===== config.mk =====
export PLATFORM = asap7
export DESIGN_NAME = euler_update_flat
export DESIGN_NICKNAME = d
export VERILOG_FILES = /design/src/rtl/ode_pkg.sv /design/src/rtl/euler_update_if.sv /design/src/rtl/euler_fx_mac.sv /design/src/rtl/euler_update.sv /design/src/flat_wrapper.sv
export SDC_FILE = /design/constraint.sdc
export NUM_CORES = 1
export LEC_CHECK = 0
export ABC_AREA = 1
export BUFFER_PORTS_ARGS = -buffer_cell BUFx4_ASAP7_75t_R
export CAP_MARGIN = 20
export CELL_PAD_IN_SITES_DETAIL_PLACEMENT = 1
export CELL_PAD_IN_SITES_GLOBAL_PLACEMENT = 1
export CORE_AREA = 1 1 27.4 27.6
export CORNER = TC
export DETAILED_ROUTE_END_ITERATION = 7
export DIE_AREA = 0 0 28.4 28.6
export PLACE_DENSITY_LB_ADDON = 0.1
export SYNTH_ARGS = -nofsm -noshare
export SYNTH_HDL_FRONTEND = slang
export SYNTH_SLANG_ARGS = --single-unit

===== constraint.sdc =====
# times in ps, capacitances in fF
create_clock -name CLK -period 1670 [get_ports CLK]
set_input_delay 250.5 -clock CLK [delete_from_list [all_inputs] [get_ports CLK]]
set_output_delay 250.5 -clock CLK [all_outputs]
set_load 5 [all_outputs]

===== src/rtl/ode_pkg.sv =====
// Shared definitions for the ODE solver blocks: memory map, Q7.8 limits, FSM states.
package ode_pkg;

    localparam int unsigned N_ADDR      = 0;
    localparam int unsigned HTEMP_ADDR  = 4;
    localparam int unsigned XPROC_BASE  = 6;
    localparam int unsigned XINIT_BASE  = 56;
    localparam int unsigned A_BASE      = 156;
    localparam int unsigned U_BASE      = 2656;

    localparam int unsigned       FRAC_BITS = 8;
    localparam logic signed [15:0] Q_MAX    = 16'sh7FFF;
    localparam logic signed [15:0] Q_MIN    = 16'sh8000;

    localparam int unsigned MAX_N = 50;

    typedef enum logic [3:0] {
        S_IDLE,
        S_LD_H,
        S_ROW,
        S_RD_AX,
        S_MAC,
        S_RD_U,
        S_UPD,
        S_UPD_H,
        S_WR,
        S_DONE
    } state_e;

endpackage


===== src/rtl/euler_update_if.sv =====
// Step-controller handshake plus shared-RAM ports of the Euler update engine.
interface euler_update_if #(
    parameter int unsigned ADDRESS_WIDTH = 13,
    parameter int unsigned DATA_WIDTH    = 64
);
    logic                     Euler_Enable;
    logic                     Euler_End;
    logic                     Euler_Error;
    logic                     Euler_Memory_WR_Enable;
    logic [ADDRESS_WIDTH-1:0] RAM_Address_RD_A;
    logic [ADDRESS_WIDTH-1:0] RAM_Address_RD_B;
    logic [ADDRESS_WIDTH-1:0] RAM_Address_WR;
    logic [DATA_WIDTH-1:0]    RAM_Data_RD_A;
    logic [DATA_WIDTH-1:0]    RAM_Data_RD_B;
    logic [DATA_WIDTH-1:0]    RAM_Data_WR;

    // Engine side
    modport master (
        input  Euler_Enable, RAM_Data_RD_A, RAM_Data_RD_B,
        output Euler_End, Euler_Error, Euler_Memory_WR_Enable,
               RAM_Address_RD_A, RAM_Address_RD_B, RAM_Address_WR, RAM_Data_WR
    );

    // Step controller / RAM side
    modport slave (
        output Euler_Enable, RAM_Data_RD_A, RAM_Data_RD_B,
        input  Euler_End, Euler_Error, Euler_Memory_WR_Enable,
               RAM_Address_RD_A, RAM_Address_RD_B, RAM_Address_WR, RAM_Data_WR
    );
endinterface


===== src/rtl/euler_fx_mac.sv =====
// Saturating Q7.8 multiply and add, each reporting its own overflow.
module euler_fx_mac
    import ode_pkg::*;
(
    input  logic signed [15:0] mul_a_i,
    input  logic signed [15:0] mul_b_i,
    input  logic signed [15:0] add_a_i,
    input  logic signed [15:0] add_b_i,
    output logic signed [15:0] prod_o,
    output logic               mul_ovf_o,
    output logic signed [15:0] sum_o,
    output logic               add_ovf_o
);

    logic signed [31:0] prod_full;
    logic signed [31:0] prod_shift;
    logic signed [16:0] sum_full;

    // Full product rescaled to Q7.8, clamped to the 16-bit range
    always_comb begin
        prod_full  = 32'(mul_a_i) * 32'(mul_b_i);
        prod_shift = prod_full >>> FRAC_BITS;
        prod_o     = prod_shift[15:0];
        mul_ovf_o  = 1'b0;
        if (prod_shift > 32'sd32767) begin
            prod_o    = Q_MAX;
            mul_ovf_o = 1'b1;
        end else if (prod_shift < -32'sd32768) begin
            prod_o    = Q_MIN;
            mul_ovf_o = 1'b1;
        end
    end

    // 17-bit sum; overflow when the two top bits disagree, clamp by true sign
    always_comb begin
        sum_full  = $signed({add_a_i[15], add_a_i}) + $signed({add_b_i[15], add_b_i});
        sum_o     = sum_full[15:0];
        add_ovf_o = sum_full[16] ^ sum_full[15];
        if (add_ovf_o) begin
            sum_o = sum_full[16] ? Q_MIN : Q_MAX;
        end
    end

endmodule


===== src/rtl/euler_update.sv =====
// Forward-Euler update: X_process[i] = X_init[i] + h*(A[i]*X_init + U[i]) in Q7.8.
module euler_update
    import ode_pkg::*;
#(
    parameter int unsigned ADDRESS_WIDTH = 13,
    parameter int unsigned DATA_WIDTH    = 64
) (
    input logic            CLK,
    input logic            RST,
    euler_update_if.master bus
);

    state_e                    state_q;
    logic [15:0]               n_q;
    logic signed [15:0]        h_q;
    logic [15:0]               i_q;
    logic [15:0]               j_q;
    logic signed [15:0]        acc_q;
    logic [ADDRESS_WIDTH-1:0]  a_ptr_q;
    logic [ADDRESS_WIDTH-1:0]  row_base_q;
    logic [ADDRESS_WIDTH-1:0]  rd_a_q;
    logic [ADDRESS_WIDTH-1:0]  rd_b_q;
    logic [ADDRESS_WIDTH-1:0]  wr_addr_q;
    logic [DATA_WIDTH-1:0]     wr_data_q;
    logic                      wr_en_q;
    logic                      end_q;
    logic                      err_q;

    logic signed [15:0] rd_a_w;
    logic signed [15:0] rd_b_w;
    logic signed [15:0] mul_a;
    logic signed [15:0] mul_b;
    logic signed [15:0] add_a;
    logic signed [15:0] add_b;
    logic signed [15:0] prod_w;
    logic signed [15:0] sum_w;
    logic               mul_ovf;
    logic               add_ovf;
    logic               sat_hit;
    logic               unused_hi;

    assign rd_a_w    = $signed(bus.RAM_Data_RD_A[15:0]);
    assign rd_b_w    = $signed(bus.RAM_Data_RD_B[15:0]);
    assign unused_hi = ^{bus.RAM_Data_RD_A[DATA_WIDTH-1:16], bus.RAM_Data_RD_B[DATA_WIDTH-1:16]};

    // Multiplier operands: A*x while accumulating, h*acc during the scaling step
    always_comb begin
        mul_a = rd_a_w;
        mul_b = rd_b_w;
        if (state_q == S_UPD_H) begin
            mul_a = h_q;
            mul_b = acc_q;
        end
    end

    // Adder operands: acc+product, then acc+U, then x_i+scaled term
    always_comb begin
        add_a = acc_q;
        add_b = prod_w;
        if (state_q == S_UPD) begin
            add_b = rd_a_w;
        end else if (state_q == S_UPD_H) begin
            add_a = rd_b_w;
        end
    end

    // The multiplier is idle while folding in U, so its flag is ignored then
    assign sat_hit = (state_q == S_UPD) ? add_ovf : (mul_ovf | add_ovf);

    euler_fx_mac u_mac (
        .mul_a_i   (mul_a),
        .mul_b_i   (mul_b),
        .add_a_i   (add_a),
        .add_b_i   (add_b),
        .prod_o    (prod_w),
        .mul_ovf_o (mul_ovf),
        .sum_o     (sum_w),
        .add_ovf_o (add_ovf)
    );

    // Control FSM with registered RAM addresses, write port and status flags
    always_ff @(posedge CLK or negedge RST) begin
        if (!RST) begin
            state_q    <= S_IDLE;
            n_q        <= '0;
            h_q        <= '0;
            i_q        <= '0;
            j_q        <= '0;
            acc_q      <= '0;
            a_ptr_q    <= '0;
            row_base_q <= '0;
            rd_a_q     <= '0;
            rd_b_q     <= '0;
            wr_addr_q  <= '0;
            wr_data_q  <= '0;
            wr_en_q    <= 1'b0;
            end_q      <= 1'b0;
            err_q      <= 1'b0;
        end else begin
            wr_en_q <= 1'b0;
            if (!bus.Euler_Enable && state_q != S_IDLE && state_q != S_DONE) begin
                state_q <= S_IDLE;
            end else begin
                case (state_q)
                    S_IDLE: begin
                        if (bus.Euler_Enable && !end_q) begin
                            err_q   <= 1'b0;
                            rd_a_q  <= ADDRESS_WIDTH'(N_ADDR);
                            rd_b_q  <= ADDRESS_WIDTH'(HTEMP_ADDR);
                            state_q <= S_LD_H;
                        end
                    end
                    S_LD_H: begin
                        n_q        <= bus.RAM_Data_RD_A[15:0];
                        h_q        <= rd_b_w;
                        i_q        <= '0;
                        row_base_q <= '0;
                        if (bus.RAM_Data_RD_A[15:0] == 16'd0) begin
                            state_q <= S_DONE;
                        end else if (bus.RAM_Data_RD_A[15:0] > 16'(MAX_N)) begin
                            err_q   <= 1'b1;
                            state_q <= S_DONE;
                        end else begin
                            state_q <= S_ROW;
                        end
                    end
                    S_ROW: begin
                        acc_q   <= '0;
                        j_q     <= '0;
                        a_ptr_q <= ADDRESS_WIDTH'(A_BASE) + row_base_q;
                        state_q <= S_RD_AX;
                    end
                    S_RD_AX: begin
                        rd_a_q  <= a_ptr_q;
                        rd_b_q  <= ADDRESS_WIDTH'(XINIT_BASE) + ADDRESS_WIDTH'(j_q);
                        state_q <= S_MAC;
                    end
                    S_MAC: begin
                        acc_q   <= sum_w;
                        err_q   <= err_q | sat_hit;
                        j_q     <= j_q + 16'd1;
                        a_ptr_q <= a_ptr_q + ADDRESS_WIDTH'(1);
                        state_q <= (j_q + 16'd1 == n_q) ? S_RD_U : S_RD_AX;
                    end
                    S_RD_U: begin
                        rd_a_q  <= ADDRESS_WIDTH'(U_BASE) + ADDRESS_WIDTH'(i_q);
                        rd_b_q  <= ADDRESS_WIDTH'(XINIT_BASE) + ADDRESS_WIDTH'(i_q);
                        state_q <= S_UPD;
                    end
                    S_UPD: begin
                        acc_q   <= sum_w;
                        err_q   <= err_q | sat_hit;
                        state_q <= S_UPD_H;
                    end
                    S_UPD_H: begin
                        wr_addr_q <= ADDRESS_WIDTH'(XPROC_BASE) + ADDRESS_WIDTH'(i_q);
                        wr_data_q <= {{(DATA_WIDTH-16){sum_w[15]}}, sum_w};
                        wr_en_q   <= 1'b1;
                        err_q     <= err_q | sat_hit;
                        state_q   <= S_WR;
                    end
                    S_WR: begin
                        i_q        <= i_q + 16'd1;
                        row_base_q <= row_base_q + ADDRESS_WIDTH'(n_q);
                        state_q    <= (i_q + 16'd1 == n_q) ? S_DONE : S_ROW;
                    end
                    S_DONE: begin
                        if (bus.Euler_Enable) begin
                            end_q <= 1'b1;
                        end else begin
                            end_q   <= 1'b0;
                            state_q <= S_IDLE;
                        end
                    end
                    default: state_q <= S_IDLE;
                endcase
            end
        end
    end

    assign bus.RAM_Address_RD_A       = rd_a_q;
    assign bus.RAM_Address_RD_B       = rd_b_q;
    assign bus.RAM_Address_WR         = wr_addr_q;
    assign bus.RAM_Data_WR            = wr_data_q;
    assign bus.Euler_Memory_WR_Enable = wr_en_q;
    assign bus.Euler_End              = end_q;
    assign bus.Euler_Error            = err_q;

endmodule


===== src/flat_wrapper.sv =====
// flat-port wrapper written by rule: the top's interface ports become plain ports
module euler_update_flat import ode_pkg::*;
#(
    parameter int unsigned ADDRESS_WIDTH = 13,
    parameter int unsigned DATA_WIDTH    = 64
)
  (CLK, RST, bus_Euler_Enable, bus_RAM_Data_RD_A, bus_RAM_Data_RD_B, bus_Euler_End, bus_Euler_Error, bus_Euler_Memory_WR_Enable, bus_RAM_Address_RD_A, bus_RAM_Address_RD_B, bus_RAM_Address_WR, bus_RAM_Data_WR);
  euler_update_if #(.ADDRESS_WIDTH(ADDRESS_WIDTH), .DATA_WIDTH(DATA_WIDTH)) bus_i ();
  input logic CLK;
  input logic RST;
  input wire logic [$bits(bus_i.Euler_Enable)-1:0] bus_Euler_Enable;
  input wire logic [$bits(bus_i.RAM_Data_RD_A)-1:0] bus_RAM_Data_RD_A;
  input wire logic [$bits(bus_i.RAM_Data_RD_B)-1:0] bus_RAM_Data_RD_B;
  output wire logic [$bits(bus_i.Euler_End)-1:0] bus_Euler_End;
  output wire logic [$bits(bus_i.Euler_Error)-1:0] bus_Euler_Error;
  output wire logic [$bits(bus_i.Euler_Memory_WR_Enable)-1:0] bus_Euler_Memory_WR_Enable;
  output wire logic [$bits(bus_i.RAM_Address_RD_A)-1:0] bus_RAM_Address_RD_A;
  output wire logic [$bits(bus_i.RAM_Address_RD_B)-1:0] bus_RAM_Address_RD_B;
  output wire logic [$bits(bus_i.RAM_Address_WR)-1:0] bus_RAM_Address_WR;
  output wire logic [$bits(bus_i.RAM_Data_WR)-1:0] bus_RAM_Data_WR;
  assign bus_i.Euler_Enable = bus_Euler_Enable;
  assign bus_i.RAM_Data_RD_A = bus_RAM_Data_RD_A;
  assign bus_i.RAM_Data_RD_B = bus_RAM_Data_RD_B;
  assign bus_Euler_End = bus_i.Euler_End;
  assign bus_Euler_Error = bus_i.Euler_Error;
  assign bus_Euler_Memory_WR_Enable = bus_i.Euler_Memory_WR_Enable;
  assign bus_RAM_Address_RD_A = bus_i.RAM_Address_RD_A;
  assign bus_RAM_Address_RD_B = bus_i.RAM_Address_RD_B;
  assign bus_RAM_Address_WR = bus_i.RAM_Address_WR;
  assign bus_RAM_Data_WR = bus_i.RAM_Data_WR;
  euler_update #(.ADDRESS_WIDTH(ADDRESS_WIDTH), .DATA_WIDTH(DATA_WIDTH)) u_core (.CLK(CLK), .RST(RST), .bus(bus_i));
endmodule

===== asap7_excerpts/config.mk =====
# Some lines of asap7/config.mk
# A value set with ?= is a default, which the design's own settings replace.
export DONT_USE_CELLS          = *x1p*_ASAP7* *xp*_ASAP7*
export DONT_USE_CELLS          += SDF* ICG*
export IO_PLACER_H             ?= M4
export IO_PLACER_V             ?= M5
export PLACE_DENSITY ?= 0.60
export MIN_ROUTING_LAYER       ?= M2
export MIN_CLK_ROUTING_LAYER   ?= M4
export MAX_ROUTING_LAYER       ?= M7

===== asap7_excerpts/tech.lef =====
# Some lines of asap7/lef/asap7_tech_1x_201209.lef
LAYER M2
  TYPE ROUTING ;
  DIRECTION HORIZONTAL ;
  WIDTH 0.018 ;
  PITCH 0.045 0.036 ;
END M2
LAYER M3
  TYPE ROUTING ;
  DIRECTION VERTICAL ;
  PITCH 0.036 ;
  WIDTH 0.018 ;
END M3
LAYER M4
  TYPE ROUTING ;
  DIRECTION HORIZONTAL ;
  PITCH 0.048 ;
  WIDTH 0.024 ;
END M4
LAYER M5
  TYPE ROUTING ;
  DIRECTION VERTICAL ;
  PITCH 0.048 ;
  WIDTH 0.024 ;
END M5
LAYER M6
  TYPE ROUTING ;
  DIRECTION HORIZONTAL ;
  PITCH 0.064 ;
  WIDTH 0.032 ;
END M6
LAYER M7
  TYPE ROUTING ;
  DIRECTION VERTICAL ;
  PITCH 0.064 ;
  WIDTH 0.032 ;
  TYPE ROUTING ;
  DIRECTION VERTICAL ;
END M7
# Some lines of asap7/lef/asap7sc7p5t_28_R_1x_220121a.lef
SITE asap7sc7p5t
  CLASS CORE ;
  SIZE 0.054 BY 0.270 ;
END asap7sc7p5t

===== asap7_excerpts/setRC.tcl =====
# Some lines of asap7/setRC.tcl
# Resistance in kohm and capacitance in fF, per um of wire. Final timing uses extracted values instead.
set_layer_rc -layer M2 -resistance 4.62311E-02 -capacitance 1.84542E-01
set_layer_rc -layer M3 -resistance 3.63251E-02 -capacitance 1.53955E-01
set_layer_rc -layer M4 -resistance 2.03083E-02 -capacitance 1.89434E-01
set_layer_rc -layer M5 -resistance 1.93005E-02 -capacitance 1.71593E-01
set_layer_rc -layer M6 -resistance 1.18619E-02 -capacitance 1.76146E-01
set_layer_rc -layer M7 -resistance 1.25311E-02 -capacitance 1.47030E-01
set_wire_rc -signal -resistance 3.23151E-02 -capacitance 1.73323E-01
set_wire_rc -clock -resistance 5.13971E-02 -capacitance 1.44549E-01

===== asap7_excerpts/cells.lib =====
/* Excerpt of the cell library that the flow read, with its values unchanged. It holds, for a
   selection of cell families, the type with the most instances after synthesis of run 1. It also
   covers part of the worst setup path after synthesis of run 1. Delay tables are given for some
   arcs of that path, cut to the rows and columns near its slews and loads. Where several tables fit
   an arc's edges, the slowest sets its delay; tables that set no delay on this path are left out.
   All files have the units and conditions of the first. Other cells, attributes and tables are
   omitted. */
/* asap7/lib/NLDM/asap7sc7p5t_AO_RVT_TT_nldm_211120.lib.gz */
library (asap7sc7p5t_AO_RVT_TT_nldm_211120) {
  delay_model : table_lookup;
  capacitive_load_unit (1,ff);
  leakage_power_unit : "1pW";
  time_unit : "1ps";
  voltage_unit : "1V";
  input_threshold_pct_fall : 50;
  input_threshold_pct_rise : 50;
  nom_temperature : 25;
  nom_voltage : 0.7;
  output_threshold_pct_fall : 50;
  output_threshold_pct_rise : 50;
  slew_lower_threshold_pct_fall : 10;
  slew_lower_threshold_pct_rise : 10;
  slew_upper_threshold_pct_fall : 90;
  slew_upper_threshold_pct_rise : 90;
  operating_conditions (PVT_0P7V_25C) {
    process : 1;
    temperature : 25;
    voltage : 0.7;
  }
  lu_table_template (delay_template_7x7_x1) {
    variable_1 : input_net_transition;
    variable_2 : total_output_net_capacitance;
  }
  cell (AOI21x1_ASAP7_75t_R) {
    area : 0.11664;
    pin (Y) {
      direction : output;
      function : "(!A1 * !B) + (!A2 * !B)";
      timing () {
        related_pin : "B";
        timing_sense : negative_unate;
        timing_type : combinational;
        when : "(A1 * !A2)";
        cell_rise (delay_template_7x7_x1) {
          index_1 ("40, 80");
          index_2 ("1.44, 2.88, 5.76");
          values ( \
            "23.2923, 30.0869, 41.5055", \
            "30.3837, 39.5375, 54.1464" \
          );
        }
      }
    }
    pin (A1) {
      direction : input;
      capacitance : 1.11252;
    }
    pin (A2) {
      direction : input;
      capacitance : 0.963289;
    }
    pin (B) {
      direction : input;
      capacitance : 1.13437;
    }
  }
}
/* asap7/lib/NLDM/asap7sc7p5t_INVBUF_RVT_TT_nldm_220122.lib.gz */
library (asap7sc7p5t_INVBUF_RVT_TT_nldm_211120) {
  lu_table_template (delay_template_7x7_x1) {
    variable_1 : input_net_transition;
    variable_2 : total_output_net_capacitance;
  }
  cell (BUFx6f_ASAP7_75t_R) {
    area : 0.1458;
    pin (Y) {
      direction : output;
      function : "A";
      timing () {
        related_pin : "A";
        timing_sense : positive_unate;
        timing_type : combinational;
        cell_rise (delay_template_7x7_x1) {
          index_1 ("40, 80, 160");
          index_2 ("2.88, 5.76, 11.52, 23.04");
          values ( \
            "24.7103, 27.1907, 31.4782, 39.4574", \
            "31.5073, 34.1041, 38.4662, 46.4557", \
            "40.4254, 43.3018, 47.886, 55.9021" \
          );
        }
      }
    }
    pin (A) {
      direction : input;
      capacitance : 1.20287;
    }
  }
  cell (INVx1_ASAP7_75t_R) {
    area : 0.04374;
    leakage_power () {
      value : 51.1588;
    }
    pin (Y) {
      direction : output;
      function : "!A";
      timing () {
        related_pin : "A";
        timing_sense : negative_unate;
        timing_type : combinational;
        cell_rise (delay_template_7x7_x1) {
          index_1 ("20, 40, 80");
          index_2 ("0.72, 1.44, 2.88");
          values ( \
            "11.5932, 15.2686, 21.1646", \
            "15.6899, 20.6986, 28.2361", \
            "21.0838, 28.1233, 38.7407" \
          );
        }
      }
    }
    pin (A) {
      direction : input;
      capacitance : 0.619928;
    }
  }
}
/* asap7/lib/NLDM/asap7sc7p5t_OA_RVT_TT_nldm_211120.lib.gz */
library (asap7sc7p5t_OA_RVT_TT_nldm_211120) {
  lu_table_template (delay_template_7x7_x1) {
    variable_1 : input_net_transition;
    variable_2 : total_output_net_capacitance;
  }
  cell (OAI21x1_ASAP7_75t_R) {
    area : 0.11664;
    pin (Y) {
      direction : output;
      function : "(!A1 * !A2) + (!B)";
      timing () {
        related_pin : "A2";
        timing_sense : negative_unate;
        timing_type : combinational;
        cell_fall (delay_template_7x7_x1) {
          index_1 ("20, 40, 80");
          index_2 ("1.44, 2.88, 5.76");
          values ( \
            "13.4981, 17.8524, 26.0543", \
            "16.9359, 21.9755, 30.9006", \
            "21.7487, 28.0838, 38.6772" \
          );
        }
      }
    }
    pin (A1) {
      direction : input;
      capacitance : 1.1124;
    }
    pin (A2) {
      direction : input;
      capacitance : 0.952497;
    }
    pin (B) {
      direction : input;
      capacitance : 1.25069;
    }
  }
}
/* asap7/lib/NLDM/asap7sc7p5t_SEQ_RVT_TT_nldm_220123.lib */
library (asap7sc7p5t_SEQ_RVT_TT_nldm_220123) {
  lu_table_template (delay_template_7x7) {
    variable_1 : input_net_transition;
    variable_2 : total_output_net_capacitance;
  }
  cell (DFFASRHQNx1_ASAP7_75t_R) {
    area : 0.37908;
    pin (QN) {
      direction : output;
      function : "IQN";
      timing () {
        related_pin : "CLK";
        timing_sense : non_unate;
        timing_type : rising_edge;
        cell_fall (delay_template_7x7) {
          index_1 ("5, 10");
          index_2 ("1.44, 2.88, 5.76");
          values ( \
            "58.133, 67.2161, 80.6453", \
            "59.8579, 68.9454, 82.3745" \
          );
        }
      }
    }
    pin (CLK) {
      direction : input;
      capacitance : 0.462899;
    }
    pin (D) {
      direction : input;
      capacitance : 0.561679;
    }
    pin (RESETN) {
      direction : input;
      capacitance : 0.73979;
    }
    pin (SETN) {
      direction : input;
      capacitance : 1.07945;
    }
    ff (IQN,IQNN) {
      clear : "!SETN";
      clocked_on : "CLK";
      next_state : "!D";
      preset : "!RESETN";
    }
  }
}
/* asap7/lib/NLDM/asap7sc7p5t_SIMPLE_RVT_TT_nldm_211120.lib.gz */
library (asap7sc7p5t_SIMPLE_RVT_TT_nldm_211120) {
  lu_table_template (delay_template_7x7_x1) {
    variable_1 : input_net_transition;
    variable_2 : total_output_net_capacitance;
  }
  cell (FAx1_ASAP7_75t_R) {
    area : 0.20412;
    leakage_power () {
      value : 212.189;
    }
    pin (CON) {
      direction : output;
      function : "(!A * !B) + (!A * !CI) + (!B * !CI)";
    }
    pin (SN) {
      direction : output;
      function : "(A * B * !CI) + (A * !B * CI) + (!A * B * CI) + (!A * !B * !CI)";
    }
    pin (A) {
      direction : input;
      capacitance : 1.82696;
    }
    pin (B) {
      direction : input;
      capacitance : 1.99671;
    }
    pin (CI) {
      direction : input;
      capacitance : 1.49446;
    }
  }
  cell (NAND2x1_ASAP7_75t_R) {
    area : 0.08748;
    leakage_power () {
      value : 91.2355;
    }
    pin (Y) {
      direction : output;
      function : "(!A) + (!B)";
      timing () {
        related_pin : "B";
        timing_sense : negative_unate;
        timing_type : combinational;
        cell_rise (delay_template_7x7_x1) {
          index_1 ("20, 40, 80");
          index_2 ("0.72, 1.44");
          values ( \
            "13.3084, 16.7799", \
            "17.7759, 22.5123", \
            "24.1527, 30.6965" \
          );
        }
      }
    }
    pin (A) {
      direction : input;
      capacitance : 0.990183;
    }
    pin (B) {
      direction : input;
      capacitance : 0.990331;
    }
  }
  cell (NOR2x1_ASAP7_75t_R) {
    area : 0.08748;
    leakage_power () {
      value : 82.0628;
    }
    pin (Y) {
      direction : output;
      function : "(!A * !B)";
    }
    pin (A) {
      direction : input;
      capacitance : 1.00136;
    }
    pin (B) {
      direction : input;
      capacitance : 1.01718;
    }
  }
  cell (NOR2x2_ASAP7_75t_R) {
    area : 0.1458;
    pin (Y) {
      direction : output;
      function : "(!A * !B)";
      timing () {
        related_pin : "A";
        timing_sense : negative_unate;
        timing_type : combinational;
        cell_fall (delay_template_7x7_x1) {
          index_1 ("40, 80");
          index_2 ("2.88, 5.76");
          values ( \
            "21.9103, 27.9938", \
            "29.2631, 37.7358" \
          );
        }
      }
    }
    pin (A) {
      direction : input;
      capacitance : 1.93079;
    }
    pin (B) {
      direction : input;
      capacitance : 2.05083;
    }
  }
}

* Word-level counts from Yosys, hierarchy flattened
Index checks and enable logic that the tools add are counted.
Operators by class: reductions and logical operators 24, div/mod/pow operators 0, eq/ne operators 17, mux-type cells 36, bitwise operators 4, add/subtract/negate cells 10, shift operators 0, multipliers 1, magnitude comparators 3
Operators by type and width (number):
- two-way mux 16 bit | 9
- one-hot mux 16 bit (2 select lines) | 3
- one-hot mux 13 bit (3 select lines) | 2
- one-hot mux 13 bit (2 select lines) | 2
- one-hot mux 4 bit (10 select lines) | 1
- adder 16 x 1 -> 16 bit (second input constant) | 2
- == test 16 bit | 2
- multiplier 16 x 16 -> 32 bit | 1
- adder 6 x 13 -> 13 bit (first input constant) | 2
- two-way mux 13 bit | 2
- > comparator 24 x 16 -> 1 bit (second input constant) | 1
- < comparator 24 x 16 -> 1 bit (second input constant) | 1
- two-way mux 4 bit | 6
- adder 16 x 16 -> 17 bit | 1
- == test 4 x 3 -> 1 bit (second input constant) | 4
- > comparator 16 x 6 -> 1 bit (second input constant) | 1
- logical NOT 16 bit | 1
- AND reduction 2 bit | 7
- adder 12 x 13 -> 13 bit (first input constant) | 1
- adder 13 x 1 -> 13 bit (second input constant) | 1
- adder 13 bit | 1
- adder 3 x 13 -> 13 bit (first input constant) | 1
- adder 8 x 13 -> 13 bit (first input constant) | 1
- two-way mux 1 bit | 9
- other kinds (23) | 33
Word-level totals: memory bits (writable) 0, memory bits (read-only) 0, memories 0, flip-flop bits (word level) 168, bits in latches 0

* Depth between registers and ports, before layout
Gate-level depths: netlist of run 1.
depth after elaboration 13, depth in mapped cells 53

* By module
From an unflattened synthesis of run 1, not the netlist that was laid out.
Unflattened totals: cells, all modules 2853, area total of the unflattened synthesis 326.840 um^2
By module, submodules not included:
- euler_update | cells each 1373, area each 172.146 um^2, instances 1, sequential area each 63.685 um^2
- euler_fx_mac | cells each 1480, area each 154.694 um^2, instances 1, sequential area each 0.000 um^2

* Worst setup path after synthesis of run 1
No wires, ideal clock.
path kind flip-flop to flip-flop, start register u_core.state_q[3], end register u_core.acc_q[7], stages on the path, launching flop included 48, setup slack 206.8 ps, period minus slack after synthesis 1463.2 ps, arrival time 1434.9 ps, required time 1641.7 ps, path buffers 10, cells stage by stage DFFASRHQNx1 NAND2x2 NOR2x2 BUFx6f BUFx12f BUFx3 BUFx2 BUFx2 BUFx2 NAND2x1 OA21x2 BUFx2 BUFx2 NOR2x1 FAx1 INVx1 FAx1 FAx1 [... 12 more ...] NAND2x1 NOR2x1 NAND2x1 AOI21x1 BUFx6f AOI21x1 AND2x2 FAx1 INVx1 NAND3x1 AOI21x1 OAI21x1 OAI21x1 AOI21x1 AOI21x1 BUFx6f OAI21x1 OAI21x1
Between the ends: cells in the longest elaborated chain, start to end 11, elaborated cells on any way between the ends 27, classes of those cells add/sub (1); mul (1); order compare (2); eq/ne (5); mux (10); bitwise (2); reduce/logical (6)
RTL lines:
- start, declared | RTL line euler_update.sv:13 | state_e state_q;
- start signal, assigned | RTL line euler_update.sv:143 | state_q <= (j_q + 16'd1 == n_q) ? S_RD_U : S_RD_AX;
- start signal, assigned | RTL line euler_update.sv:165 | state_q <= (i_q + 16'd1 == n_q) ? S_DONE : S_ROW;
- == test 4 x 3 -> 1 bit | RTL line euler_update.sv:50, euler_update.sv:62
- two-way mux 16 bit | RTL line euler_update.sv:50 | if (state_q == S_UPD_H) begin
- multiplier 16 x 16 -> 32 bit | RTL line euler_fx_mac.sv:21 | prod_full = 32'(mul_a_i) * 32'(mul_b_i);
- < comparator 24 x 16 -> 1 bit | RTL line euler_fx_mac.sv:28 | end else if (prod_shift < -32'sd32768) begin
- two-way mux 16 bit | RTL line euler_fx_mac.sv:28
- two-way mux 16 bit | RTL line euler_fx_mac.sv:25 | if (prod_shift > 32'sd32767) begin
- two-way mux 16 bit | RTL line euler_update.sv:60 | if (state_q == S_UPD) begin
- adder 16 x 16 -> 17 bit | RTL line euler_fx_mac.sv:36 | sum_full = $signed({add_a_i[15], add_a_i}) + $signed({add_b_i[15], add_b_i});
- two-way mux 16 bit / bitwise XOR 1 bit (equally long branches) | RTL line euler_fx_mac.sv:40, euler_fx_mac.sv:38
- two-way mux 16 bit | RTL line euler_fx_mac.sv:39 | if (add_ovf_o) begin
- one-hot mux 16 bit (2 select lines) | RTL line euler_update.sv:104 | case (state_q)
- end signal, assigned | RTL line euler_update.sv:139 | acc_q <= sum_w;
- end signal, assigned | RTL line euler_update.sv:151 | acc_q <= sum_w;
- end, declared | RTL line euler_update.sv:18 | logic signed [15:0] acc_q;
Parallel ways exist; a longest one is shown, timed or not. A chain may end at the register's enable or synchronous reset.

* Final worst setup path of run 1
start register u_core.state_q[2], end register u_core.wr_data_q[10], in the netlist u_core.bus.RAM_Data_WR[10]
Between the ends: cells in the longest elaborated chain, start to end 10, elaborated cells on any way between the ends 22, classes of those cells add/sub (1); mul (1); order compare (2); eq/ne (3); mux (9); bitwise (2); reduce/logical (4)
RTL lines:
- == test 4 x 3 -> 1 bit | RTL line euler_update.sv:50, euler_update.sv:62, euler_update.sv:104
- two-way mux 16 bit | RTL line euler_update.sv:50
- multiplier 16 x 16 -> 32 bit | RTL line euler_fx_mac.sv:21
- < comparator 24 x 16 -> 1 bit | RTL line euler_fx_mac.sv:28
- two-way mux 16 bit | RTL line euler_fx_mac.sv:28
- two-way mux 16 bit | RTL line euler_fx_mac.sv:25
- two-way mux 16 bit | RTL line euler_update.sv:60
- adder 16 x 16 -> 17 bit | RTL line euler_fx_mac.sv:36
- two-way mux 16 bit / bitwise XOR 1 bit (equally long branches) | RTL line euler_fx_mac.sv:40, euler_fx_mac.sv:38
- two-way mux 16 bit | RTL line euler_fx_mac.sv:39
- end signal, assigned | RTL line euler_update.sv:157 | wr_data_q <= {{(DATA_WIDTH-16){sum_w[15]}}, sum_w};
- end, declared | RTL line euler_update.sv:24 | logic [DATA_WIDTH-1:0] wr_data_q;
Parallel ways exist; a longest one is shown, timed or not.

* The excerpt's cells in the synthesized netlist of run 1
Cells by type:
- INVx1 | number 692, total area 30.268 um^2
- NOR2x1 | number 409, total area 35.779 um^2
- FAx1 | number 233, total area 47.560 um^2
- NAND2x1 | number 230, total area 20.120 um^2
- DFFASRHQNx1 | number 168, total area 63.685 um^2
- AOI21x1 | number 93, total area 10.848 um^2
- OAI21x1 | number 90, total area 10.498 um^2
- NOR2x2 | number 11, total area 1.604 um^2
- BUFx6f | number 8, total area 1.166 um^2
- other types (34) | number 988, total area 109.700 um^2
- total | number 2922, total area 331.228 um^2

* Worst setup path after synthesis of run 1, arc by arc
No wires, ideal clock.
Launch: path kind flip-flop to flip-flop, launch clock arrival 0.0 ps
Arcs:
- DFFASRHQNx1 | arc CLK to QN, edges rise to fall, input slew 0.0 ps, load capacitance 4.38 fF, cell delay 72.5 ps
- NAND2x2 | arc A to Y, edges fall to rise, input slew 47.7 ps, load capacitance 10.76 fF, cell delay 44.9 ps
- NOR2x2 | arc A to Y, edges rise to fall, input slew 59.5 ps, load capacitance 5.16 fF, cell delay 31.2 ps
- BUFx6f | arc A to Y, edges fall to fall, input slew 33.5 ps, load capacitance 9.92 fF, cell delay 30.4 ps
- BUFx12f | arc A to Y, edges fall to fall, input slew 16.6 ps, load capacitance 11.84 fF, cell delay 22.9 ps
- BUFx3 | arc A to Y, edges fall to fall, input slew 12.5 ps, load capacitance 8.14 fF, cell delay 28.0 ps
- BUFx2 | arc A to Y, edges fall to fall, input slew 22.7 ps, load capacitance 7.42 fF, cell delay 35.7 ps
- BUFx2 | arc A to Y, edges fall to fall, input slew 29.2 ps, load capacitance 8.23 fF, cell delay 39.3 ps
- BUFx2 | arc A to Y, edges fall to fall, input slew 32.0 ps, load capacitance 6.56 fF, cell delay 37.4 ps
- NAND2x1 | arc B to Y, edges fall to rise, input slew 26.6 ps, load capacitance 0.57 fF, cell delay 14.0 ps
- OA21x2 | arc B to Y, edges rise to rise, input slew 14.2 ps, load capacitance 0.53 fF, cell delay 21.6 ps
- BUFx2 | arc A to Y, edges rise to rise, input slew 8.9 ps, load capacitance 5.54 fF, cell delay 27.5 ps
- [... 27 more ...]
- AND2x2 | arc B to Y, edges rise to rise, input slew 27.9 ps, load capacitance 2.74 fF, cell delay 29.4 ps
- FAx1 | arc CI to CON, edges rise to fall, input slew 17.7 ps, load capacitance 0.62 fF, cell delay 17.6 ps
- INVx1 | arc A to Y, edges fall to rise, input slew 26.9 ps, load capacitance 2.18 fF, cell delay 20.5 ps
- NAND3x1 | arc C to Y, edges rise to fall, input slew 25.4 ps, load capacitance 1.95 fF, cell delay 16.4 ps
- AOI21x1 | arc A2 to Y, edges fall to rise, input slew 20.3 ps, load capacitance 1.97 fF, cell delay 19.3 ps
- OAI21x1 | arc A2 to Y, edges rise to fall, input slew 25.3 ps, load capacitance 2.49 fF, cell delay 17.7 ps
- OAI21x1 | arc A2 to Y, edges fall to rise, input slew 22.7 ps, load capacitance 0.96 fF, cell delay 15.7 ps
- AOI21x1 | arc A2 to Y, edges rise to fall, input slew 18.3 ps, load capacitance 5.38 fF, cell delay 24.4 ps
- AOI21x1 | arc B to Y, edges fall to rise, input slew 45.0 ps, load capacitance 5.74 fF, cell delay 43.0 ps
- BUFx6f | arc A to Y, edges rise to rise, input slew 60.3 ps, load capacitance 10.98 fF, cell delay 34.6 ps
- OAI21x1 | arc A2 to Y, edges rise to fall, input slew 21.6 ps, load capacitance 1.91 fF, cell delay 15.2 ps
- OAI21x1 | arc A2 to Y, edges fall to rise, input slew 19.5 ps, load capacitance 0.56 fF, cell delay 13.4 ps
End of the path: arrival time 1434.9 ps, required time 1641.7 ps, setup slack 206.8 ps

==> metrics.txt, run 1 <==
Worst Path Arrival 1642 ps; Setup crit end kind flop; Synth Instances 2922; Clock Sinks 168; CP max-delay cell DFFASRHQNx1; P&R area growth vs syn 8.40%; clk root buf BUFx8; placed inst area 350 sq um; Clk Latency, worst-skew pair 92 ps; hold buffers post-CTS 0; vias per inst 6.88; CP max stage delay 89 ps; global-route wire length before repair 12.3 mm; fillers 5173; GRT Resource Usage Total 11.9%; worst slew pin tran 311 ps; DR pass1 iterations 4; setup TNS 0 ps; Fin. Hold Viols 0; CTS max path bufs 2; crit path to u_core.bus.RAM_Data_WR[10]$_DFFE_PN0P_; cell mode on critical path AOI21x1; die area 812 sq um; final clock skew 21.4 ps; share of layout cells above drive strength 1 21.8%; Synth Flop Type DFFASRHQNx1; leading area contributor after synthesis DFFASRHQNx1; core area 697 sq um; # diodes 0; Via Count 23272; die width 28.4 um; final setup vio count 0; top cells by area, synth DFFASRHQNx1 19%, FAx1 14%, NOR2x1 11%; ys async rst share 100%; Final Cycle Share 94.2%; final-stage net count 3490; number of DRC markers in iteration 0 406; most common cell in the netlist INVx1; reg2reg start u_core.state_q[2]$_DFFE_PN0P_; post-synthesis sequential element count 168; flop-to-flop setup slack 97 ps; WL final 7.87 mm; M3 wire len 4.35 mm; TritonCTS clock tree built; synthesized cell area 331 sq um; vias in the first global route 22996; # IOs 237; CP Launch Point u_core.state_q[2]$_DFFE_PN0P_; clock buffer count from CTS 17; drt drc 0; M2 WL 2.93 mm; Worst Reg-to-Reg Cells 42; # H-tree levels 4; CP Max Fanout 32; die height 28.6 um; Seq/Total Area, Yosys 19.2%; Critical Path RT 1739 ps; HP Class flop to flop; max_slew headroom 2.89%; status complete, no violations; CP Class flop to flop; initial core utilization 47.5%; Syn. warnings 1; M4 wire length 462 um; min Tclk post-route 1573 ps; minimum hold slack 56.5 ps; post-route ant nets 0; Commonest cells post-synth 692 x INVx1, 409 x NOR2x1, 233 x FAx1, 230 x NAND2x1, 211 x XOR2x2; RePlAce Congestion 0.598; Design Area, Final 359 sq um; final worst-path setup slack 97.2 ps; Max Freq 636 MHz; Post-DP HPWL 6.67 mm; max-cap viol count 0; pre-CTS WS 56.0 ps; CP Launch Type flop; Reg clk slew, reported paths 14 ps; largest net degree at the start of global routing 95; worst flop-to-flop path endpoint u_core.bus.RAM_Data_WR[10]$_DFFE_PN0P_; post-synth cell types 43; PortBufs 140; Routed WL per cell 2.32 um; synthesized area per cell 0.113 sq um; Synth top area share 19.2%; unrepaired setup endpoints after global routing no; global route overflow 0; Rows 98; Final Max Tran Viols 0
## cells in the final DEF, fill, tap and decap left out, drive strengths merged, types with 4 or more instances in the layout
| cell | count |
|---|---|
| AOI22 | 8 |
| FA | 233 |
| AO32 | 32 |
| NAND2 | 245 |
| NAND3 | 15 |
| DFFASRHQN | 168 |
| AND4 | 4 |
| OAI21 | 90 |
| AND3 | 60 |
| BUF | 191 |
| AO21 | 174 |
| OR2 | 9 |
| TIEHI | 168 |
| MAJ | 7 |
| NOR2 | 420 |
| AO221 | 6 |
| INV | 707 |
| OR3 | 13 |
| XOR2 | 214 |
| AOI21 | 93 |
| XNOR2 | 25 |
| AND2 | 130 |
| OA21 | 57 |
| CKINVDC | 5 |
| AO22 | 44 |
| OA211 | 6 |
## flip-flops by register name (all words and copies together), names as in the netlist
| name | count |
|---|---|
| u_core.acc_q | 16 |
| u_core.bus.RAM_Data_WR | 16 |
| u_core.h_q | 16 |
| u_core.i_q | 16 |
| u_core.j_q | 16 |
| u_core.n_q | 16 |
| u_core.a_ptr_q | 13 |
| u_core.bus.RAM_Address_RD_A | 13 |
| u_core.bus.RAM_Address_RD_B | 13 |
| u_core.bus.RAM_Address_WR | 13 |
| u_core.row_base_q | 13 |
| u_core.state_q | 4 |
| u_core.bus.Euler_End | 1 |
| u_core.bus.Euler_Error | 1 |
| u_core.bus.Euler_Memory_WR_Enable | 1 |
## stage by stage
| step | std cells | utilization (%) |
|---|---|---|
| after floorplan | 3089 | - |
| after global placement | 3348 | 50.2 |
| after detailed placement | 3348 | 50.2 |
| after CTS | 3380 | 51.4 |
| after global routing | 3385 | 51.5 |
| final | 3385 | 51.5 |
## cell type report
type,count,area [sq um],share of cell area [%]
clock inverters,10,2.16,0.601
inverters,702,30.9,8.61
flip-flops and latches,168,63.7,17.7
multi-input cells,1900,225,62.6
clock buffers,22,6.04,1.68
well taps,246,7.17,2.00
repair buffers,169,17.0,4.74
tie cells,168,7.35,2.05
## kinds of logic (layout without fill, tap and decap cells)
family / after synthesis / count (layout) / synth area share, %
flip-flops: 168 / 168 / 19.2
AO/OA/AOI/OAI: 518 / 518 / 16.9
AND/OR/NAND/NOR: 903 / 903 / 24.7
XOR/XNOR: 239 / 239 / 11.6
other: 1 / 168 / 0.0132
buffers and inverters: 853 / 903 / 12.9
adder cells (fa/ha/maj): 240 / 240 / 14.6
## worst min-delay path by stage
stage | from | end | depth (start not counted)
2_1_floorplan | u_core.bus.RAM_Address_WR[11]$_DFFE_PN0P_ | u_core.bus.RAM_Address_WR[11]$_DFFE_PN0P_ | 1
3_3_place_gp | u_core.bus.RAM_Address_WR[3]$_DFFE_PN0P_ | u_core.bus.RAM_Address_WR[3]$_DFFE_PN0P_ | 1
3_5_place_dp | u_core.bus.RAM_Address_WR[11]$_DFFE_PN0P_ | u_core.bus.RAM_Address_WR[11]$_DFFE_PN0P_ | 1
4_1_cts | u_core.bus.RAM_Address_WR[11]$_DFFE_PN0P_ | u_core.bus.RAM_Address_WR[11]$_DFFE_PN0P_ | 1
5_1_grt | u_core.bus.RAM_Address_WR[3]$_DFFE_PN0P_ | u_core.bus.RAM_Address_WR[3]$_DFFE_PN0P_ | 1
6_report | u_core.bus.RAM_Address_WR[11]$_DFFE_PN0P_ | u_core.bus.RAM_Address_WR[11]$_DFFE_PN0P_ | 1
## critical path: cells and delay by family (launching register included)
kind            cells  cell delay, ps
compound gates     14             431
flops               1              89
buf+inv             9             281
fa+ha+maj           7             347
simple gates       10             287
xor+xnor            2              88
## what timing repair did
action                                  4_1_cts  5_1_grt
endpoints found under the setup margin        0        1
resized for setup                             0        0
setup buffers                                 0        4
## metal layers
layer  share of wire [%]  track usage [%]  vias to the layer above
M4                   5.9             1.52                      137
M3                    55             27.3                      976
M6                     0                0                        0
M7                     0                0                        -
M5                   1.6             1.62                        0
M2                    37             27.0                    13674
M1                     -                -                     8485
Power of run 1 is left out: the tool's default activity adds up to more than one toggle a clock period on the data nets, which glitch-free logic cannot reach.
==> run 2: changes to the inputs <==
==> constraint.sdc (replaced) <==
# times in ps, capacitances in fF
create_clock -name CLK -period 1680 [get_ports CLK]
set_input_delay 252 -clock CLK [delete_from_list [all_inputs] [get_ports CLK]]
set_output_delay 252 -clock CLK [all_outputs]
set_load 1 [all_outputs]
==> run 2 against run 1 <==
Against the previous run: worst setup slack worse by 25 ps; sequential share of layout area barely moved; register-to-register slack got worse by 25 ps; fmax decreased by 2.2%; clock-buffer cell count decreased by 4; highest routed layer unchanged.
==> metrics.txt, run 2 (same netlist as run 1, synthesis figures left out) <==
Fin. Hold Viols 0 (unchanged); Hold Startpoint u_core.bus.RAM_Address_WR[11]$_DFFE_PN0P_ (unchanged); PortBufs 140 (unchanged); post-route ant nets 0 (unchanged); Setup crit end kind flop (unchanged); DR pass1 iterations 4 (unchanged); CP Launch Type flop (unchanged); max-cap viol count 0 (unchanged); vias per inst 6.88 (about the same); worst slew pin tran 263 ps (was 311 ps); Routed WL per cell 2.36 um (was 2.32 um); max_slew headroom 17.9% (was 2.89%); Rows 98 (unchanged); initial core utilization 47.5% (unchanged); Clock Sinks 168 (unchanged); Worst Reg-to-Reg Cells 40 (was 42); vias in the first global route 23288 (was 22996); unrepaired setup endpoints after global routing no (unchanged); min Tclk post-route 1608 ps (was 1573 ps); reg2reg start u_core.state_q[2]$_DFFE_PN0P_ (unchanged); GRT Resource Usage Total 12.1% (was 11.9%); P&R area growth vs syn 8.55% (was 8.40%); most frequent cells in the layout 692 x INVx1, 409 x NOR2x1, 233 x FAx1 (unchanged); Final Cycle Share 95.7% (was 94.2%); WL final 7.97 mm (was 7.87 mm); Critical Path RT 1741 ps (was 1739 ps); CP Class flop to flop (unchanged); Hold Path Stages 1 (unchanged); # H-tree levels 4 (unchanged); core area 697 sq um (unchanged); die width 28.4 um (unchanged); status complete, no violations (unchanged); drt drc 0 (unchanged); flop-to-flop setup slack 72 ps (was 97 ps); commonest non-fill, non-tap cell in the layout INVx1 (unchanged); setup TNS 0 ps (unchanged); final setup vio count 0 (unchanged); # IOs 237 (unchanged); global route overflow 0 (unchanged); CP max stage delay 109 ps (was 89 ps); CTS resizes 0 (unchanged); CP Max Fanout 18 (was 32); Clk Latency, worst-skew pair 87 ps (was 92 ps); Via Count 23296 (was 23272); Post-DP HPWL 6.72 mm (was 6.67 mm); worst hold endpoint u_core.bus.RAM_Address_WR[11]$_DFFE_PN0P_ (unchanged); number of DRC markers in iteration 0 476 (was 406); # diodes 0 (unchanged); die area 812 sq um (unchanged); Worst Path Arrival 1669 ps (was 1642 ps); die height 28.6 um (unchanged); share of layout cells above drive strength 1 21.8% (about the same); final clock skew 12.7 ps (was 21.4 ps); fillers 5210 (was 5173); HP Class flop to flop (unchanged); Max Freq 622 MHz (was 636 MHz); final-stage net count 3489 (was 3490); clk root buf BUFx8 (unchanged); Post-CTS Setup Repair Bufs 0 (unchanged); clock buffer count from CTS 17 (unchanged); global-route wire length before repair 12.5 mm (was 12.3 mm); worst flop-to-flop path endpoint u_core.bus.Euler_Error$_DFFE_PN0P_ (was u_core.bus.RAM_Data_WR[10]$_DFFE_PN0P_); CTS max path bufs 2 (unchanged); Final Max Tran Viols 0 (unchanged); TritonCTS clock tree built (unchanged); RePlAce Congestion 0.596 (was 0.598); largest net degree at the start of global routing 86 (was 95); Reg clk slew, reported paths 14 ps (about the same); cell mode on critical path INVx1 (was AOI21x1); CP max-delay cell FAx1 (was DFFASRHQNx1); hold buffers post-CTS 0 (unchanged)
## run 2: cell types whose count changed in the layout (fill, tap and decap cells not counted), sizes merged
cell / previous run / this run
CKINVDC: 5 / 8
BUF: 191 / 186
INV: 707 / 708
## run 2: worst max path at each step
stage,startpoint,cells past startpoint,slack (ps),endpoint
finish,u_core.state_q[2]$_DFFE_PN0P_,40,72,u_core.bus.Euler_Error$_DFFE_PN0P_
floorplan,u_core.state_q[3]$_DFFE_PN0P_,47,217,u_core.acc_q[7]$_DFFE_PN0P_
global placement,bus_RAM_Data_RD_B[1],38,81,u_core.bus.Euler_Error$_DFFE_PN0P_
detailed placement,bus_RAM_Data_RD_B[1],38,62,u_core.bus.Euler_Error$_DFFE_PN0P_
CTS,u_core.state_q[2]$_DFFE_PN0P_,40,77,u_core.acc_q[14]$_DFFE_PN0P_
global route,u_core.state_q[2]$_DFFE_PN0P_,40,2,u_core.bus.Euler_Error$_DFFE_PN0P_
## run 2: stage by stage
step	hold WS [ps]	instance area (sq um)	std cells	util [%]	worst slack, ps
2_1_floorplan	54.8	339	3089	-	217
3_3_place_gp	56.4	351	3351	50.3	81.2
3_5_place_dp	57.1	351	3351	50.3	62.3
4_1_cts	56.7	359	3383	51.5	76.5
5_1_grt	58.5	360	3384	51.6	1.74
6_report	56.0	360	3384	51.6	72.0
## run 2: critical path, delay by kind of cell (launching register included)
kind	cells	cell delay (ps)
fa+ha+maj	5	333
xor+xnor	3	150
flops	1	88
buf+inv	8	251
simple gates	15	417
compound gates	9	308
## run 2: metal layers
metal,vias up,GRT usage (%),routed length (um)
M3,974,27.0,4330
M2,13685,27.5,2980
M6,0,0,0
M7,-,0,0
M5,0,2.26,187
M4,156,1.73,474
M1,8481,-,-
## run 2: area by class of cell
class	count	area [sq um]	share of cell area, %
Clock buffer	18	5.51	1.53
Clock inverter	14	3.28	0.912
Inverter	702	30.9	8.60
Multi-Input combinational cell	1900	225	62.5
Sequential cell	168	63.7	17.7
Tap cell	246	7.17	2.00
Tie cell	168	7.35	2.04
Timing Repair Buffer	168	16.9	4.71
Power of run 2 is left out for the same reason.
==> run 3: changes to the inputs <==
- clock period: 1680 -> 1830 ps (I/O delays scaled with it)
==> run 3 against run 2 <==
Against the previous run: fmax shrank 2.9%; non-clock buffer count fell by 12; register-to-register slack gained 100 ps; critical path type unchanged; largest cell class unchanged.
==> metrics.txt, run 3 (same netlist as run 1, synthesis figures left out) <==
setup TNS 0 ps (unchanged); Inst Count DP 3339 (was 3351); WL final 7.91 mm (was 7.97 mm); Hold Path Stages 1 (unchanged); flop-to-flop setup slack 175 ps (was 72 ps); Worst Path Arrival 1716 ps (was 1669 ps); worst slew pin tran 228 ps (was 263 ps); global route overflow 0 (unchanged); CP Max Fanout 31 (was 18); CTS resizes 0 (unchanged); Max Freq 604 MHz (was 622 MHz); PortBufs 140 (unchanged); Post-DP HPWL 6.67 mm (was 6.72 mm); fin cells 3372 (was 3384); CTS max path bufs 2 (unchanged); drt drc 0 (unchanged); DR pass1 iterations 4 (unchanged); worst flop-to-flop path endpoint u_core.bus.Euler_Error$_DFFE_PN0P_ (unchanged); GRT Resource Usage Total 12.0% (was 12.1%); pre-CTS WS 157 ps (was 62.3 ps); hold buffers post-CTS 0 (unchanged); Top delay family on crit path simple AND/OR/NAND/NOR gates (unchanged); final clock skew 11.8 ps (was 12.7 ps); min Tclk post-route 1655 ps (was 1608 ps); CP Class flop to flop (unchanged); Via Count 23164 (was 23296); HP Class flop to flop (unchanged); P&R area growth vs syn 8.07% (was 8.55%); Critical Path RT 1891 ps (was 1741 ps); die height 28.6 um (unchanged); post-route ant nets 0 (unchanged); Clock Sinks 168 (unchanged); # H-tree levels 4 (unchanged); global-route wire length before repair 12.4 mm (was 12.5 mm); final-stage net count 3477 (was 3489); Final Cycle Share 90.4% (was 95.7%); CP max-delay cell FAx1 (unchanged); max-cap viol count 0 (unchanged); # IOs 237 (unchanged); unrepaired setup endpoints after global routing no (unchanged); global-route M2 utilization 27.2% (was 27.5%); number of DRC markers in iteration 0 406 (was 476); commonest non-fill, non-tap cell in the layout INVx1 (unchanged); clk root buf BUFx8 (unchanged); Routed WL per cell 2.35 um (was 2.36 um); CP Launch Type flop (unchanged); worst hold endpoint u_core.bus.RAM_Address_WR[4]$_DFFE_PN0P_ (was u_core.bus.RAM_Address_WR[11]$_DFFE_PN0P_); Fin. Hold Viols 0 (unchanged); Hold Startpoint u_core.bus.RAM_Address_WR[4]$_DFFE_PN0P_ (was u_core.bus.RAM_Address_WR[11]$_DFFE_PN0P_); die area 812 sq um (unchanged); largest net degree at the start of global routing 65 (was 86); Reg clk slew, reported paths 15 ps (was 14 ps); die width 28.4 um (unchanged); Post-CTS Setup Repair Bufs 0 (unchanged); vias in the first global route 23147 (was 23288); Setup crit end kind flop (unchanged); # diodes 0 (unchanged); final worst-path setup slack 175 ps (was 72.0 ps); clock buffer count from CTS 17 (unchanged); status complete, no violations (unchanged); share of layout cells above drive strength 1 21.5% (was 21.8%); grt peak-use layer M2 (unchanged); Clk Latency, worst-skew pair 88 ps (was 87 ps); TritonCTS clock tree built (unchanged); most frequent cells in the layout 692 x INVx1, 409 x NOR2x1, 233 x FAx1 (unchanged); max_slew headroom 28.6% (was 17.9%); vias per inst 6.87 (was 6.88); RePlAce Congestion 0.596 (about the same); reg2reg start u_core.state_q[2]$_DFFE_PN0P_ (unchanged); Rows 98 (unchanged); M3 GRT Util 26.7% (was 27.0%); initial core utilization 47.5% (unchanged); worst path bufs/invs 7 (was 8); core area 697 sq um (unchanged); CP max stage delay 108 ps (was 109 ps); minimum hold slack 56.3 ps (was 56.0 ps); M4 GRT Util 2.14% (was 1.73%); final setup vio count 0 (unchanged); Worst Reg-to-Reg Cells 40 (unchanged); Final Max Tran Viols 0 (unchanged)
-- run 3: final cells by class --
class	count	area [sq um]
fillers	5185	339
flip-flops and latches	168	63.7
clock buffers	20	5.92
inverters	702	30.9
well taps	246	7.17
multi-input cells	1900	225
tie cells	168	7.35
repair buffers	156	15.8
clock inverters	12	2.45
-- run 3: layer usage --
layer / routed length, um / vias to the layer above
M1: - / 8456
M2: 2950 / 13591
M3: 4260 / 983
M4: 537 / 134
M5: 157 / 0
M6: 0 / 0
M7: 0 / -
-- run 3: per-stage QoR --
stage | instance area [sq um] | util, %
2_1_floorplan | 339 | -
3_3_place_gp | 349 | 50.1
3_5_place_dp | 349 | 50.1
4_1_cts | 358 | 51.3
5_1_grt | 358 | 51.3
6_report | 358 | 51.3
-- run 3: worst register-to-register path, delay by kind of cell, from the launching register on --
family	cells	stage delay, ps
AND/OR/NAND/NOR	15	450
flip-flops	1	88
AO/OA/AOI/OAI	11	400
adder cells (fa/ha/maj)	5	337
buffers and inverters	7	256
XOR/XNOR	2	106
-- run 3: worst max-delay path by stage --
| stage | from | slack (ps) | end | cells after the start |
|---|---|---|---|---|
| final | u_core.state_q[2]$_DFFE_PN0P_ | 175 | u_core.bus.Euler_Error$_DFFE_PN0P_ | 40 |
| after global routing | u_core.state_q[2]$_DFFE_PN0P_ | 105 | u_core.bus.Euler_Error$_DFFE_PN0P_ | 42 |
| after CTS | u_core.state_q[2]$_DFFE_PN0P_ | 183 | u_core.acc_q[14]$_DFFE_PN0P_ | 39 |
| after detailed placement | bus_RAM_Data_RD_A[15] | 157 | u_core.bus.Euler_Error$_DFFE_PN0P_ | 38 |
| after global placement | bus_RAM_Data_RD_A[15] | 174 | u_core.bus.RAM_Data_WR[14]$_DFFE_PN0P_ | 37 |
| after floorplan | u_core.state_q[3]$_DFFE_PN0P_ | 367 | u_core.acc_q[7]$_DFFE_PN0P_ | 47 |
Power of run 3 is left out for the same reason.
